===== src/rtl/gate_test_sequencer.sv =====
// Run controller for the three-input gate checker: debounced START, fixed-length run, frozen verdict.
// Optional SEQ_BUSY_BLINK_EN: busy/error LEDs blink at the checker step rate instead of steady levels.
module gate_test_sequencer #(
    parameter int unsigned STEP_CYCLES     = 50000001,
    parameter int unsigned ROUNDS          = 3,
    parameter int unsigned DEBOUNCE_CYCLES = 1000000,
    parameter int unsigned CNT_W           = 32
) (
    input  logic       clk,
    input  logic       rst_n,
    input  logic       start_btn_i,
    input  logic       abort_btn_i,
    input  logic [2:0] gate_sw_i,
    input  logic [2:0] chk_pass_i,
    input  logic [2:0] chk_fail_i,
    output logic       chk_enable_o,
    output logic [2:0] chk_gate_sel_o,
    output logic       busy_o,
    output logic       done_o,
    output logic       error_o,
    output logic [2:0] res_pass_o,
    output logic [2:0] res_fail_o,
    output logic       all_pass_o
);

    localparam longint unsigned RunTotal = 64'(ROUNDS) * 64'd8 * 64'(STEP_CYCLES);
    localparam logic [CNT_W-1:0] RunLast = CNT_W'(RunTotal - 64'd1);
    localparam logic [CNT_W-1:0] DebLast = CNT_W'(DEBOUNCE_CYCLES - 1);

    localparam logic [2:0] StIdle   = 3'd0;
    localparam logic [2:0] StArm    = 3'd1;
    localparam logic [2:0] StRun    = 3'd2;
    localparam logic [2:0] StSettle = 3'd3;
    localparam logic [2:0] StDone   = 3'd4;
    localparam logic [2:0] StError  = 3'd5;

    generate
        if (CNT_W < 64 && RunTotal >= (64'd1 << CNT_W)) begin : g_run_cnt_overflow
            $error("ROUNDS*8*STEP_CYCLES does not fit in CNT_W bits");
        end
    endgenerate

    logic [1:0] start_sync_q, abort_sync_q;
    logic [2:0] gate_sync1_q, gate_sync2_q;
    logic       start_s, abort_s;

    always_ff @(posedge clk or negedge rst_n) begin
        if (!rst_n) begin
            start_sync_q <= 2'b00;
            abort_sync_q <= 2'b00;
            gate_sync1_q <= 3'd0;
            gate_sync2_q <= 3'd0;
        end else begin
            start_sync_q <= {start_sync_q[0], start_btn_i};
            abort_sync_q <= {abort_sync_q[0], abort_btn_i};
            gate_sync1_q <= gate_sw_i;
            gate_sync2_q <= gate_sync1_q;
        end
    end

    assign start_s = start_sync_q[1];
    assign abort_s = abort_sync_q[1];

    // One pulse per press: deb_acc_q blocks re-acceptance until the button is released.
    logic [CNT_W-1:0] deb_cnt_q;
    logic             deb_acc_q;
    logic             start_pulse;

    assign start_pulse = start_s && !deb_acc_q && (deb_cnt_q == DebLast);

    always_ff @(posedge clk or negedge rst_n) begin
        if (!rst_n) begin
            deb_cnt_q <= '0;
            deb_acc_q <= 1'b0;
        end else if (!start_s) begin
            deb_cnt_q <= '0;
            deb_acc_q <= 1'b0;
        end else if (start_pulse) begin
            deb_cnt_q <= '0;
            deb_acc_q <= 1'b1;
        end else if (!deb_acc_q) begin
            deb_cnt_q <= deb_cnt_q + 1'b1;
        end
    end

    logic [2:0]       state_q, state_d;
    logic [CNT_W-1:0] run_cnt_q, run_cnt_d;
    logic             settle_q, settle_d;
    logic [2:0]       sel_q, sel_d;
    logic [2:0]       res_pass_q, res_pass_d;
    logic [2:0]       res_fail_q, res_fail_d;

    always_comb begin
        state_d    = state_q;
        run_cnt_d  = run_cnt_q;
        settle_d   = settle_q;
        sel_d      = sel_q;
        res_pass_d = res_pass_q;
        res_fail_d = res_fail_q;
        case (state_q)
            StIdle: begin
                if (start_pulse) state_d = StArm;
            end
            StArm: begin
                sel_d      = gate_sync2_q;
                res_pass_d = 3'd0;
                res_fail_d = 3'd0;
                run_cnt_d  = '0;
                settle_d   = 1'b0;
                state_d    = (gate_sync2_q > 3'd4) ? StError : StRun;
            end
            StRun: begin
                // Abort takes priority over the terminal count.
                if (abort_s) begin
                    run_cnt_d = '0;
                    state_d   = StError;
                end else if (run_cnt_q == RunLast) begin
                    run_cnt_d = '0;
                    settle_d  = 1'b0;
                    state_d   = StSettle;
                end else begin
                    run_cnt_d = run_cnt_q + 1'b1;
                end
            end
            StSettle: begin
                if (abort_s) begin
                    settle_d = 1'b0;
                    state_d  = StError;
                end else if (settle_q) begin
                    res_pass_d = chk_pass_i;
                    res_fail_d = chk_fail_i;
                    settle_d   = 1'b0;
                    state_d    = StDone;
                end else begin
                    settle_d = 1'b1;
                end
            end
            StDone, StError: begin
                if (start_pulse) state_d = StArm;
            end
            default: state_d = StIdle;
        endcase
    end

    always_ff @(posedge clk or negedge rst_n) begin
        if (!rst_n) begin
            state_q    <= StIdle;
            run_cnt_q  <= '0;
            settle_q   <= 1'b0;
            sel_q      <= 3'd0;
            res_pass_q <= 3'd0;
            res_fail_q <= 3'd0;
        end else begin
            state_q    <= state_d;
            run_cnt_q  <= run_cnt_d;
            settle_q   <= settle_d;
            sel_q      <= sel_d;
            res_pass_q <= res_pass_d;
            res_fail_q <= res_fail_d;
        end
    end

    assign chk_enable_o   = (state_q == StRun);
    assign chk_gate_sel_o = sel_q;
    assign done_o         = (state_q == StDone);
    assign res_pass_o     = res_pass_q;
    assign res_fail_o     = res_fail_q;
    assign all_pass_o     = &res_pass_q;

`ifdef SEQ_BUSY_BLINK_EN
    localparam logic [CNT_W-1:0] StepLast = CNT_W'(STEP_CYCLES - 1);

    logic [CNT_W-1:0] blink_cnt_q;
    logic             blink_q;

    // Phase restarts high on every state change so RUN and ERROR both begin lit.
    always_ff @(posedge clk or negedge rst_n) begin
        if (!rst_n) begin
            blink_cnt_q <= '0;
            blink_q     <= 1'b1;
        end else if (state_d != state_q) begin
            blink_cnt_q <= '0;
            blink_q     <= 1'b1;
        end else if (blink_cnt_q == StepLast) begin
            blink_cnt_q <= '0;
            blink_q     <= ~blink_q;
        end else begin
            blink_cnt_q <= blink_cnt_q + 1'b1;
        end
    end

    assign busy_o  = (state_q == StRun) ? blink_q : (state_q == StArm || state_q == StSettle);
    assign error_o = (state_q == StError) && blink_q;
`else
    assign busy_o  = (state_q == StArm) || (state_q == StRun) || (state_q == StSettle);
    assign error_o = (state_q == StError);
`endif

endmodule


===== config.mk =====
export PLATFORM = ihp-sg13g2
export DESIGN_NAME = gate_test_sequencer
export DESIGN_NICKNAME = d
export VERILOG_FILES = /design/src/rtl/gate_test_sequencer.sv
export SDC_FILE = /design/constraint.sdc
export NUM_CORES = 1
export LEC_CHECK = 0
export ABC_AREA = 1
export BUFFER_PORTS_ARGS = -buffer_cell sg13g2_buf_4
export CORE_MARGIN = 22
export CORE_UTILIZATION = 64
export DETAILED_ROUTE_END_ITERATION = 10
export HOLD_SLACK_MARGIN = 0.1
export PLACE_DENSITY = 0.84
export SLEW_MARGIN = 20
export SYNTH_ARGS = -nofsm -noshare
export SYNTH_HDL_FRONTEND = slang
export SYNTH_SLANG_ARGS = --single-unit

===== constraint.sdc =====
create_clock -name clk -period 2.79 [get_ports clk]
set_input_delay 0.4185 -clock clk [delete_from_list [all_inputs] [get_ports clk]]
set_output_delay 0.4185 -clock clk [all_outputs]
set_load 0.1 [all_outputs]

# ---- Yosys cells after proc, flatten, opt, wreduce, memory -nomap -nowiden
# Index checks and enable logic that the tools add are counted.
dict set report word_totals {
  reg_bits 88
  input_bits 13
  elab_cells 71
}
dict set report op_classes {
  n_addsub 2
  order_cmp 1
  n_eq_ne 16
  mux 26
  n_reduce_logical 14
}
# cell count
set op_table {}
lappend op_table {{$mux 32} 5}
lappend op_table {{$add 32x1->32 const B} 2}
lappend op_table {{$pmux 32 s2} 1}
lappend op_table {{$eq 32x20->1 const B} 1}
lappend op_table {{$eq 32x31->1 const B} 1}
lappend op_table {{$mux 3} 10}
lappend op_table {{$pmux 3 s2} 2}
lappend op_table {{$pmux 3 s4} 1}
lappend op_table {{$reduce_and 3->1} 4}
lappend op_table {{$eq 3x2->1 const B} 2}
lappend op_table {{$eq 3x3->1 const B} 2}
lappend op_table {{$mux 1} 6}
lappend op_table {{$ne 2x1->1 const B} 3}
lappend op_table {{$ne 2x2->1 const B} 3}
lappend op_table {{$reduce_bool 2->1} 2}
lappend op_table {{$eq 3x1->1 const B} 1}
lappend op_table {{$gt 3x3->1 const B} 1}
lappend op_table {{$logic_not 3->1} 1}
lappend op_table {{$ne 3x1->1 const B} 1}
lappend op_table {{$ne 3x2->1 const B} 1}
lappend op_table {{$ne 3x3->1 const B} 1}
lappend op_table {{$pmux 1 s3} 1}
lappend op_table {{$reduce_bool 3->1} 1}
lappend op_table {{$reduce_or 3->1} 1}
lappend op_table {{3 further kinds} 5}

# ---- Logic depth before layout (Yosys ltp)
# Gate-level depths: netlist of the first run.
dict set report depth {
  word_depth 5
  ltp_mapped 15
  depth_no_buf 15
}

# ---- Worst setup path before layout of the first run
# Ideal clock, no wire load.
dict set report synth_timing {
  kind {reg-to-reg}
  start {reg state_q[1]}
  end {reg run_cnt_q[30]}
  arrival_ns 1.940
  required_ns 2.671
  slack_ns 0.731
  path_stages_with_launch 12
  cell_sequence {dfrbpq_1 -> buf_8 -> inv_2 -> nor3_2 -> nor2_1 -> buf_8 -> nor3_2 -> nand4_1 -> nor4_2 -> nand2_2 -> nand2_2 -> nor2b_2}
}
dict set report synth_via {
  elab_chain_len 2
}
# element line
set synth_rtl {}
lappend synth_rtl {{start, declared} 86} ;# logic [2:0] state_q, state_d;
lappend synth_rtl {{start signal, assigned} 147} ;# state_q <= StIdle;
lappend synth_rtl {{start signal, assigned} 154} ;# state_q <= state_d;
lappend synth_rtl {{$eq 3x2->1 *} -}
lappend synth_rtl {{via chk_enable_o} 16} ;# output logic chk_enable_o,
lappend synth_rtl {{$pmux 32 s2 or $reduce_bool 2->1 (tied branches)} -}
lappend synth_rtl {{end signal, assigned} 155} ;# run_cnt_q <= run_cnt_d;
lappend synth_rtl {{end, declared} 87} ;# logic [CNT_W-1:0] run_cnt_q, run_cnt_d;
# Mark *: on every way through the listed nets, which the timed path passes. The rest lies on a longest branch.
# A chain may end at the register's enable or synchronous reset.

# ---- Final worst setup path of the first run
dict set report layout_timing {
  start {reg state_q[0]}
  end {reg run_cnt_q[14]}
}
dict set report layout_via {
  elab_chain_len 2
}
# element line
set layout_rtl {}
lappend layout_rtl {{$eq 3x2->1 or $eq 3x1->1 (tied branches)} 100} ;# case (state_q)
lappend layout_rtl {{$pmux 32 s2 or $reduce_bool 2->1 (tied branches)} -}
# Several ways; a longest one is shown, not always the timed one.

==> results of run 1 <==
==> through the flow <==
stage                     utilization, %  hold WS, ps  setup slack (ps)  total power [mW]
after floorplan                        -          184               731              1.73
after global placement              68.6          184               891              1.76
after detailed placement            68.6          184               826              1.76
after CTS                           72.2          157               805              2.51
after global routing                72.2          129               557              2.56
final                               72.2          170               793              2.50
==> worst max-delay path: stages (launching register included) <==
cell	delay [ps]
dfrbpq_1	230
inv_4	50
nor2_1	80
inv_2	70
nor2_2	140
nor2_1	120
buf_1	180
nor2_1	160
nand2_1	130
nor2_1	130
inv_1	90
nor2_2	110
nand2_1	90
nor2_1	100
inv_1	60
o21ai_1	80
a21oi_1	40
==> power by group through the flow <==
stage               Clock, mW  Sequential (mW)  Combinational, mW
finish                  0.761             1.70             0.0409
global route            0.814             1.70             0.0455
CTS                     0.771             1.70             0.0413
detailed placement          0             1.72             0.0412
global placement            0             1.72             0.0400
floorplan                   0             1.72             0.0103
==> registers in the layout (all words and copies together), names as in the netlist <==
register,cells
gate_sync1_q,3
start_sync_q,2
chk_gate_sel_o,3
deb_acc_q,1
abort_sync_q,2
deb_cnt_q,32
run_cnt_q,32
gate_sync2_q,3
res_fail_o,3
state_q,3
res_pass_o,3
settle_q,1
==> cell type report <==
cell class                      instances  area (µm²)
Clock inverter                          8        43.5
Multi-Input combinational cell        330        3000
Fill cell                             556        3380
Clock buffer                           17         392
Timing Repair Buffer                   47         530
Sequential cell                        88        4310
Inverter                               86         490
==> layer usage <==
layer | up-vias | global-route usage (%)
Metal2 | 1694 | 21.7
Metal1 | 1886 | -
Metal4 | 0 | 0
Metal5 | - | 0
Metal3 | 143 | 10.3
==> synth_stat cells, types with 2 or more instances <==
library cell / number
dfrbpq_1: 88
inv_1: 78
nor2_1: 70
nand2_1: 55
nor3_1: 44
o21ai_1: 29
a21oi_1: 27
nand3_1: 20
nand4_1: 16
nor4_1: 15
nor2b_1: 9
nor3_2: 8
buf_1: 7
inv_2: 6
nand2_2: 6
nand2b_1: 5
nor2_2: 5
and3_1: 4
a21o_1: 3
a221oi_1: 3
mux2_1: 3
nor2b_2: 3
buf_8: 2
inv_4: 2
==> kinds of logic after synthesis <==
| logic type | Yosys count |
|---|---|
| compound gates | 63 |
| xor+xnor | 1 |
| buf+inv | 97 |
| flops | 88 |
| mux | 3 |
| simple gates | 263 |
==> how the worst max path moves through the flow <==
stage / slack (ps) / depth (start not counted) / end / start
floorplan: 730 / 11 / run_cnt_q[30] / state_q[1]
global placement: 890 / 16 / run_cnt_q[14] / state_q[0]
detailed placement: 830 / 16 / run_cnt_q[14] / state_q[0]
CTS: 810 / 16 / run_cnt_q[14] / state_q[0]
global route: 560 / 16 / run_cnt_q[14] / state_q[0]
finish: 790 / 16 / run_cnt_q[14] / state_q[0]
==> qor.txt, run 1 <==
Mux cell area share after synthesis -> 0.687%
Main combinational cell family by area after synthesis -> simple AND/OR/NAND/NOR gates
Worst r2r path cells -> 16
Initial antenna violation count -> 0
Combinational Power Share -> 1.6%
DRC -> 0
DRT iter0 DRCs -> 221
Total routed wirelength -> 13.1 mm
Mapped Cells -> 515
CTS tree -> done
Fin cells -> 576
Clock period minus worst slack -> 2000 ps
CTS root buf -> buf_4
Ports -> 27
Seq pwr share -> 68.0%
Post-synthesis xor/xnor area fraction -> 0.183%
Final antenna-violating net count -> 0
Wl on Metal2 -> 7.48 mm
Worst Hold Path Cells -> 1
Worst Skew -> 6.30 ps
Top Metal Used -> Metal4
Die height -> 155 µm
Simple-gate area share of the yosys netlist -> 29.5%
Worst-skew pair later-pin latency -> 340 ps
Post-synthesis register bit count -> 88
Slew Viols, Final -> 0
Ys flop type -> dfrbpq_1
Vias in the first global route -> 3550
Switching Share -> 14.0%
Area after DPL -> 0.00834 mm²
HP Start -> gate_sw_i[2]
Well Taps -> 0
YS warnings -> 1
Largest net degree at the start of global routing -> 17
Tcrit/Tclk final -> 71.6%
Yosys top cell area share -> 54.4%
Commonest non-fill, non-tap cells in the layout -> 88 x dfrbpq_1, 86 x inv_1, 70 x nor2_1, 55 x nand2_1, 44 x nor3_1
Library cells used by synthesis -> 31
Tot GR Track Use -> 7.63%
Top cell type by total area after synthesis -> dfrbpq_1
Drt wl/cell -> 22.7 µm
Most common cell after layout, fill and taps aside -> dfrbpq_1
FMAX -> 501 MHz
Max-fanout violation count -> 1
Setup crit end kind -> register
Routed wl Metal4 -> 642 µm
Final #Nets -> 583
Layout area overhead -> 10.6%
Reg-to-reg critical path startpoint -> state_q[0]
Crit path arrival time -> 2210 ps
Die area -> 0.0241 mm²
GRT Residual Overflow -> 0
Pwr per Cell Area -> 285 mW/mm²
Crit Path Max Fanout -> 8
Pleak -> 258 nW
Post-layout instance area -> 0.00877 mm²
Req. time, crit path -> 3010 ps
Via/cell ratio -> 6.46
Postcts setup bufs -> 0
First-pass GRT wire length -> 21.3 mm
Clk buf depth -> 2
# clock sinks -> 88
Post-CTS Resized -> 0
Seq/Total Area, Yosys -> 54.4%
Placed instance count -> 551
Share of cells above drive strength 1 -> 12.8%
Compound-Gate Fraction of Synth Area -> 7.58%
Hold Path Class -> in -> reg
CTS H-Tree Depth -> 4
# setup viols final -> 0
Hold Buf Count CTS -> 0
Syn nets -> 528
DR vias -> 3723
Startpoint types -> register
CP Class -> reg -> reg
Core box area -> 0.0122 mm²
Syn_area_per_cell -> 15.4 µm²
Max-Cap Viols -> 0
N_diodes -> 0
Worst R2R End -> run_cnt_q[14]
Initial core utilization -> 65.2%
Max transition margin -> 86.1%
Mapped cell area -> 0.00793 mm²
Sw power -> 0.350 mW
RSZ-0062 raised after global routing -> no
Violated checks -> max-fanout violations
GP Congestion -> 0.473
Worst R2R Setup Slack -> 790 ps
Final Hold Fails -> 0
IO buf count -> 26
Status -> complete, but fails checks
WHS Endpoint -> gate_sync1_q[2]
Setup TNS -> 0 ps
Detailed placement HPWL -> 9.84 mm
Drt first pass iters -> 4
Die width -> 155 µm
VDD IR max -> 3.19 mV
Slew @ Worst Pin -> 349 ps
CTS clk-pin slew, worst paths -> 30 ps
WL Metal3 -> 4.97 mm
CTS buffer count -> 17
Clock power frac -> 30.4%
Ranking of synthesized cells by area -> dfrbpq_1 54%, nor2_1 6.4%, inv_1 5.4%
Rows -> 29
Internal power -> 2.15 mW
No activity file was read; power rests on OpenSTA's default activity.
==> inputs of run 2 (changes only) <==
--- a/config.mk
+++ b/config.mk
@@ -8,10 +8,10 @@
 export ABC_AREA = 1
 export BUFFER_PORTS_ARGS = -buffer_cell sg13g2_buf_4
 export CORE_MARGIN = 22
-export CORE_UTILIZATION = 64
+export CORE_UTILIZATION = 60
 export DETAILED_ROUTE_END_ITERATION = 10
 export HOLD_SLACK_MARGIN = 0.1
-export PLACE_DENSITY = 0.84
+export PLACE_DENSITY = 0.79
 export SLEW_MARGIN = 20
 export SYNTH_ARGS = -nofsm -noshare
 export SYNTH_HDL_FRONTEND = slang
==> constraint.sdc (replaced) <==
create_clock -name clk -period 2.05 [get_ports clk]
set_input_delay 0.3075 -clock clk [delete_from_list [all_inputs] [get_ports clk]]
set_output_delay 0.3075 -clock clk [all_outputs]
set_load 0.1 [all_outputs]
==> run 2 against run 1 <==
Effect of this change: sequential power increased by 36%; fmax up 9.0%; largest power group unchanged; clock-buffer cell count did not move; the run still ends with max-fanout violations unresolved; power is 36% higher; critical path depth shrank 1; combinational power grew 52%; sequential share of layout area decreased by 0.93 points.
==> qor.txt, run 2 (synthesized netlist as in run 1, its figures left out) <==
Req. time, crit path -> 2270 ps
Die height -> 159 µm
Final antenna-violating net count -> 0
# clock sinks -> 88
CTS clk-pin slew, worst paths -> 40 ps
Crit path arrival time -> 2050 ps
Drt wl/cell -> 21.2 µm
Combinational Power Share -> 1.8%
Max-Cap Viols -> 0
DRC -> 0
Slew Viols, Final -> 0
Slowest-stage cell, CP -> dfrbpq_1
Hold Path Class -> in -> reg
Pleak -> 302 nW
GRT Residual Overflow -> 0
Critical-path cell list -> inv_4 -> nor2_1 -> inv_2 -> nor2_2 -> nor2_2 -> nor2_1 -> nand2_1 -> nor2_1 -> inv_1 -> nor2_2 -> nand2_1 -> nor2_1 -> inv_1 -> o21ai_1 -> a21oi_1
RSZ-0062 raised after global routing -> no
Violated checks -> max-fanout violations
Status -> complete, but fails checks
First-pass GRT wire length -> 21.0 mm
Buf/Inv on CP -> 4
Worst setup margin -> 218 ps
Layout area overhead -> 12.8%
CP Class -> reg -> reg
Setup crit end kind -> register
Dpl ws -> 221 ps
Slew @ Worst Pin -> 387 ps
Final Hold Fails -> 0
Commonest non-fill, non-tap cells in the layout -> 88 x dfrbpq_1, 86 x inv_1, 69 x nor2_1, 55 x nand2_1, 44 x nor3_1
Biggest registers after layout -> deb_cnt_q x32, run_cnt_q x32
Worst-skew pair later-pin latency -> 340 ps
Crit Path Max Fanout -> 6
FMAX -> 546 MHz
Drt first pass iters -> 4
Max-fanout violation count -> 1
Initial core utilization -> 60.9%
GP Congestion -> 0.460
Worst Skew -> 7.39 ps
Switching Share -> 13.8%
Tot GR Track Use -> 7.01%
DR vias -> 3616
# setup viols final -> 0
Filler Cells Inserted -> 617
Pwr per Cell Area -> 381 mW/mm²
Sw power -> 0.469 mW
Share of cells above drive strength 1 -> 13.0%
Seq pwr share -> 67.9%
Largest net degree at the start of global routing -> 17
Final #Nets -> 599
Total routed wirelength -> 12.6 mm
Via/cell ratio -> 6.11
Die area -> 0.0253 mm²
Ports -> 27
Crit-path max cell delay -> 230 ps
Fin cells -> 592
IO buf count -> 26
Core box area -> 0.0130 mm²
Vias in the first global route -> 3568
Die width -> 159 µm
Detailed placement HPWL -> 9.61 mm
Startpoint types -> register
CTS tree -> done
Clock period minus worst slack -> 1830 ps
N_diodes -> 0
DRT iter0 DRCs -> 220
Clk buf depth -> 2
Crit path max-delay family -> simple AND/OR/NAND/NOR gates
Most common cell after layout, fill and taps aside -> dfrbpq_1
Well Taps -> 0
Internal power -> 2.94 mW
Tcrit/Tclk final -> 89.3%
Placed instance count -> 558
VDD IR max -> 3.18 mV
Max transition margin -> 84.6%
Initial antenna violation count -> 0
CTS H-Tree Depth -> 4
CP dominant cell by count -> nor2_1
Rows -> 30
CTS root buf -> buf_4
Setup TNS -> 0 ps
Clock power frac -> 30.2%
CTS buffer count -> 17
-- run 2: cell count changes in the layout (fill, tap and decap cells not counted) --
cell / previous run / this run
nor2_2: 5 / 6
buf_2: 0 / 2
dlygate4sd3_1: 0 / 5
buf_1: 21 / 30
nor2_1: 70 / 69
-- run 2: area by class of cell --
cell class	instances	area, µm²	share of cell area [%]
Clock inverter	8	43.5	0.487
Clock buffer	17	392	4.38
Timing Repair Buffer	63	695	7.77
Multi-Input combinational cell	330	3010	33.7
Sequential cell	88	4310	48.2
Inverter	86	490	5.48
-- run 2: worst min-delay path, cell delays in order --
cell	delay [ps]
buf_4	60
inv_1	30
o21ai_1	50
-- run 2: routing by layer --
layer / wire, µm / global-route usage [%] / vias to the layer above
Metal1: - / - / 1921
Metal2: 7100 / 19.1 / 1609
Metal3: 4950 / 9.92 / 86
Metal4: 518 / 0.161 / 0
Metal5: 0 / 0 / -
-- run 2: timing repair --
action                                  in CTS  in global routing
setup buffers                                0                  4
resized for setup                            0                  0
endpoints found under the setup margin       0                  3
endpoints found under the hold margin        5                  0
hold buffers                                 5                  0
-- run 2: stage by stage --
stage          util [%]  hold slack (ps)  area (µm²)  total power, mW
6_report           68.7              141        8940             3.41
4_1_cts            68.5              126        8910             3.43
5_1_grt            68.7              115        8940             3.50
2_1_floorplan         -              184        7930             2.35
3_3_place_gp       64.5              185        8390             2.39
3_5_place_dp       64.5              184        8390             2.39
-- run 2: worst paths after layout --
kind,startpoint,depth (start not counted),endpoint,slack (ps)
max,state_q[0],15,run_cnt_q[14],220
min,chk_pass_i[1],3,res_pass_o[1],140
max reg2reg,state_q[0],15,run_cnt_q[14],220
min reg2reg,start_sync_q[0],0,start_sync_q[1],190
max in group asynchronous,rst_n,4,deb_cnt_q[15],1290
min in group asynchronous,rst_n,1,run_cnt_q[16],170
-- run 2: power groups by stage --
stage | clock [mW] | sequential (mW) | combinational (mW)
floorplan | 0 | 2.34 | 0.0139
global placement | 0 | 2.34 | 0.0561
detailed placement | 0 | 2.34 | 0.0571
CTS | 1.05 | 2.31 | 0.0631
global route | 1.12 | 2.31 | 0.0681
finish | 1.03 | 2.31 | 0.0622
==> inputs of run 3 (changes only) <==
--- a/config.mk
+++ b/config.mk
@@ -9,9 +9,11 @@
 export BUFFER_PORTS_ARGS = -buffer_cell sg13g2_buf_4
 export CORE_MARGIN = 22
 export CORE_UTILIZATION = 60
+export CTS_CLUSTER_DIAMETER = 100
 export DETAILED_ROUTE_END_ITERATION = 10
 export HOLD_SLACK_MARGIN = 0.1
 export PLACE_DENSITY = 0.79
+export RECOVER_POWER = 25
 export SLEW_MARGIN = 20
 export SYNTH_ARGS = -nofsm -noshare
 export SYNTH_HDL_FRONTEND = slang
==> run 3 against run 2 <==
Effect of this change: the run still ends with max-fanout violations unresolved; power barely moved; first-iteration DRC count rose by 4.5%; cell area fell by 0.10%; critical path type unchanged; critical endpoint unchanged; highest routed layer unchanged.
==> qor.txt, run 3 (synthesized netlist as in run 1, its figures left out) <==
HP Start -> chk_pass_i[1]
Max transition margin -> 84.5%
Internal power -> 2.93 mW
N_diodes -> 0
Violated checks -> max-fanout violations
GP Congestion -> 0.460
IO buf count -> 26
Ports -> 27
Commonest non-fill, non-tap cells in the layout -> 88 x dfrbpq_1, 86 x inv_1, 69 x nor2_1, 55 x nand2_1, 44 x nor3_1
First-pass GRT wire length -> 21.0 mm
FMAX -> 539 MHz
Slew @ Worst Pin -> 389 ps
Detailed placement HPWL -> 9.61 mm
Crit path arrival time -> 2080 ps
CTS H-Tree Depth -> 4
Status -> complete, but fails checks
Worst R2R Setup Slack -> 200 ps
Worst R2R End -> run_cnt_q[14]
Drt wl/cell -> 21.4 µm
Wl on Metal2 -> 7.20 mm
Via/cell ratio -> 6.16
Rows -> 30
Final Hold Fails -> 0
Switching Share -> 13.8%
Tcrit/Tclk final -> 90.5%
# setup viols final -> 0
CTS buffer count -> 17
Slew Viols, Final -> 0
Die width -> 159 µm
RSZ-0062 raised after global routing -> no
Tot GR Track Use -> 7.01%
Worst Hold Path Cells -> 3
Routed wl Metal4 -> 460 µm
Final antenna-violating net count -> 0
Clock period minus worst slack -> 1850 ps
DR vias -> 3644
Metal3 usage -> 9.92%
Filler Cells Inserted -> 617
Drt first pass iters -> 4
Combinational Power Share -> 1.8%
Clk buf depth -> 2
Setup crit end kind -> register
Max-Cap Viols -> 0
Final #Nets -> 599
Buf/Inv on CP -> 4
Max-fanout violation count -> 1
# clock sinks -> 88
Worst Skew -> 6.71 ps
Reg-to-reg critical path startpoint -> state_q[0]
Vias in the first global route -> 3568
Worst setup margin -> 195 ps
Biggest registers after layout -> deb_cnt_q x32, run_cnt_q x32
Hold Path Class -> in -> reg
WHS Endpoint -> res_pass_o[1]
Die height -> 159 µm
CTS tree -> done
Crit-path max cell delay -> 230 ps
Share of cells above drive strength 1 -> 11.8%
Seq pwr share -> 68.0%
Req. time, crit path -> 2270 ps
Post-CTS Resized -> 0
Pwr per Cell Area -> 381 mW/mm²
Dpl ws -> 221 ps
Metal2 usage -> 19.1%
Final core utilization -> 68.6%
GRT Residual Overflow -> 0
Most common cell after layout, fill and taps aside -> dfrbpq_1
CTS clk-pin slew, worst paths -> 40 ps
Clock power frac -> 30.2%
Pleak -> 302 nW
Setup TNS -> 0 ps
Core box area -> 0.0130 mm²
Layout area overhead -> 12.7%
WL Metal3 -> 4.98 mm
Critical-path cell list -> inv_4 -> nor2_1 -> inv_2 -> nor2_2 -> nor2_2 -> nor2_1 -> nand2_1 -> nor2_1 -> inv_1 -> nor2_2 -> nand2_1 -> nor2_1 -> inv_1 -> o21ai_1 -> a21oi_1
DRC -> 0
Die area -> 0.0253 mm²
Startpoint types -> register
Sw power -> 0.469 mW
Initial antenna violation count -> 0
CP dominant cell by count -> nor2_1
DRT iter0 DRCs -> 230
Metal4 Use GR -> 0.161%
Crit Path Max Fanout -> 6
CTS root buf -> buf_4
Gr busiest metal -> Metal2
Initial core utilization -> 60.9%
CP startpoint -> state_q[0]
CP Class -> reg -> reg
Worst r2r path cells -> 15
Slowest-stage cell, CP -> dfrbpq_1
Largest net degree at the start of global routing -> 17
Worst-skew pair later-pin latency -> 340 ps
Total routed wirelength -> 12.6 mm
Crit path max-delay family -> simple AND/OR/NAND/NOR gates
VDD IR max -> 3.18 mV
Well Taps -> 0
-- run 3: changes by cell type in the layout (fill, tap and decap cells not counted), sizes merged --
| cell | previous run | this run |
|---|---|---|
| buf | 75 | 70 |
| dlygate4sd2 | 0 | 5 |
-- run 3: worst min-delay path, cell delays in order --
cell and delay, ps:
buf_4 60, inv_1 30, o21ai_1 50
-- run 3: how the worst max path moves through the flow --
stage / to / slack, ps / cells past startpoint
floorplan: run_cnt_q[30] / 3 / 11
global placement: deb_cnt_q[28] / 300 / 11
detailed placement: deb_cnt_q[28] / 220 / 11
CTS: deb_cnt_q[28] / 200 / 11
global route: run_cnt_q[14] / 10 / 15
finish: run_cnt_q[14] / 200 / 15
-- run 3: per-stage QoR --
stage	instance area, µm²	power, mW	std cells	hold slack, ps
2_1_floorplan	7930	2.35	515	184
3_3_place_gp	8390	2.39	558	185
3_5_place_dp	8390	2.39	558	184
4_1_cts	8910	3.43	588	126
5_1_grt	8930	3.50	592	115
6_report	8930	3.40	592	141
-- run 3: routing by layer --
metal   vias to the layer above  part of all wire (%)
Metal5                        -                     0
Metal4                        0                   3.6
Metal3                       88                    39
Metal2                     1636                    57
Metal1                     1920                     -
-- run 3: final cells by class --
| class | instances | area (µm²) | share of cell area (%) |
|---|---|---|---|
| clock buffer | 17 | 392 | 4.39 |
| sequential | 88 | 4310 | 48.3 |
| clock inverter | 8 | 43.5 | 0.488 |
| inverter | 86 | 490 | 5.49 |
| timing repair buffer | 63 | 686 | 7.68 |
| multi-input combinational | 330 | 3010 | 33.7 |
-- run 3: power groups by stage --
| stage | clock (mW) | combinational, mW | sequential, mW |
|---|---|---|---|
| floorplan | 0 | 0.0139 | 2.34 |
| global placement | 0 | 0.0561 | 2.34 |
| detailed placement | 0 | 0.0571 | 2.34 |
| CTS | 1.05 | 0.0631 | 2.31 |
| global route | 1.12 | 0.0660 | 2.31 |
| finish | 1.03 | 0.0602 | 2.31 |
-- run 3: repair_timing --
| action | in CTS | in global routing |
|---|---|---|
| hold buffers | 5 | 0 |
| hold endpoints to repair | 5 | 0 |
| setup buffers | 0 | 4 |
| setup endpoints to repair | 0 | 3 |
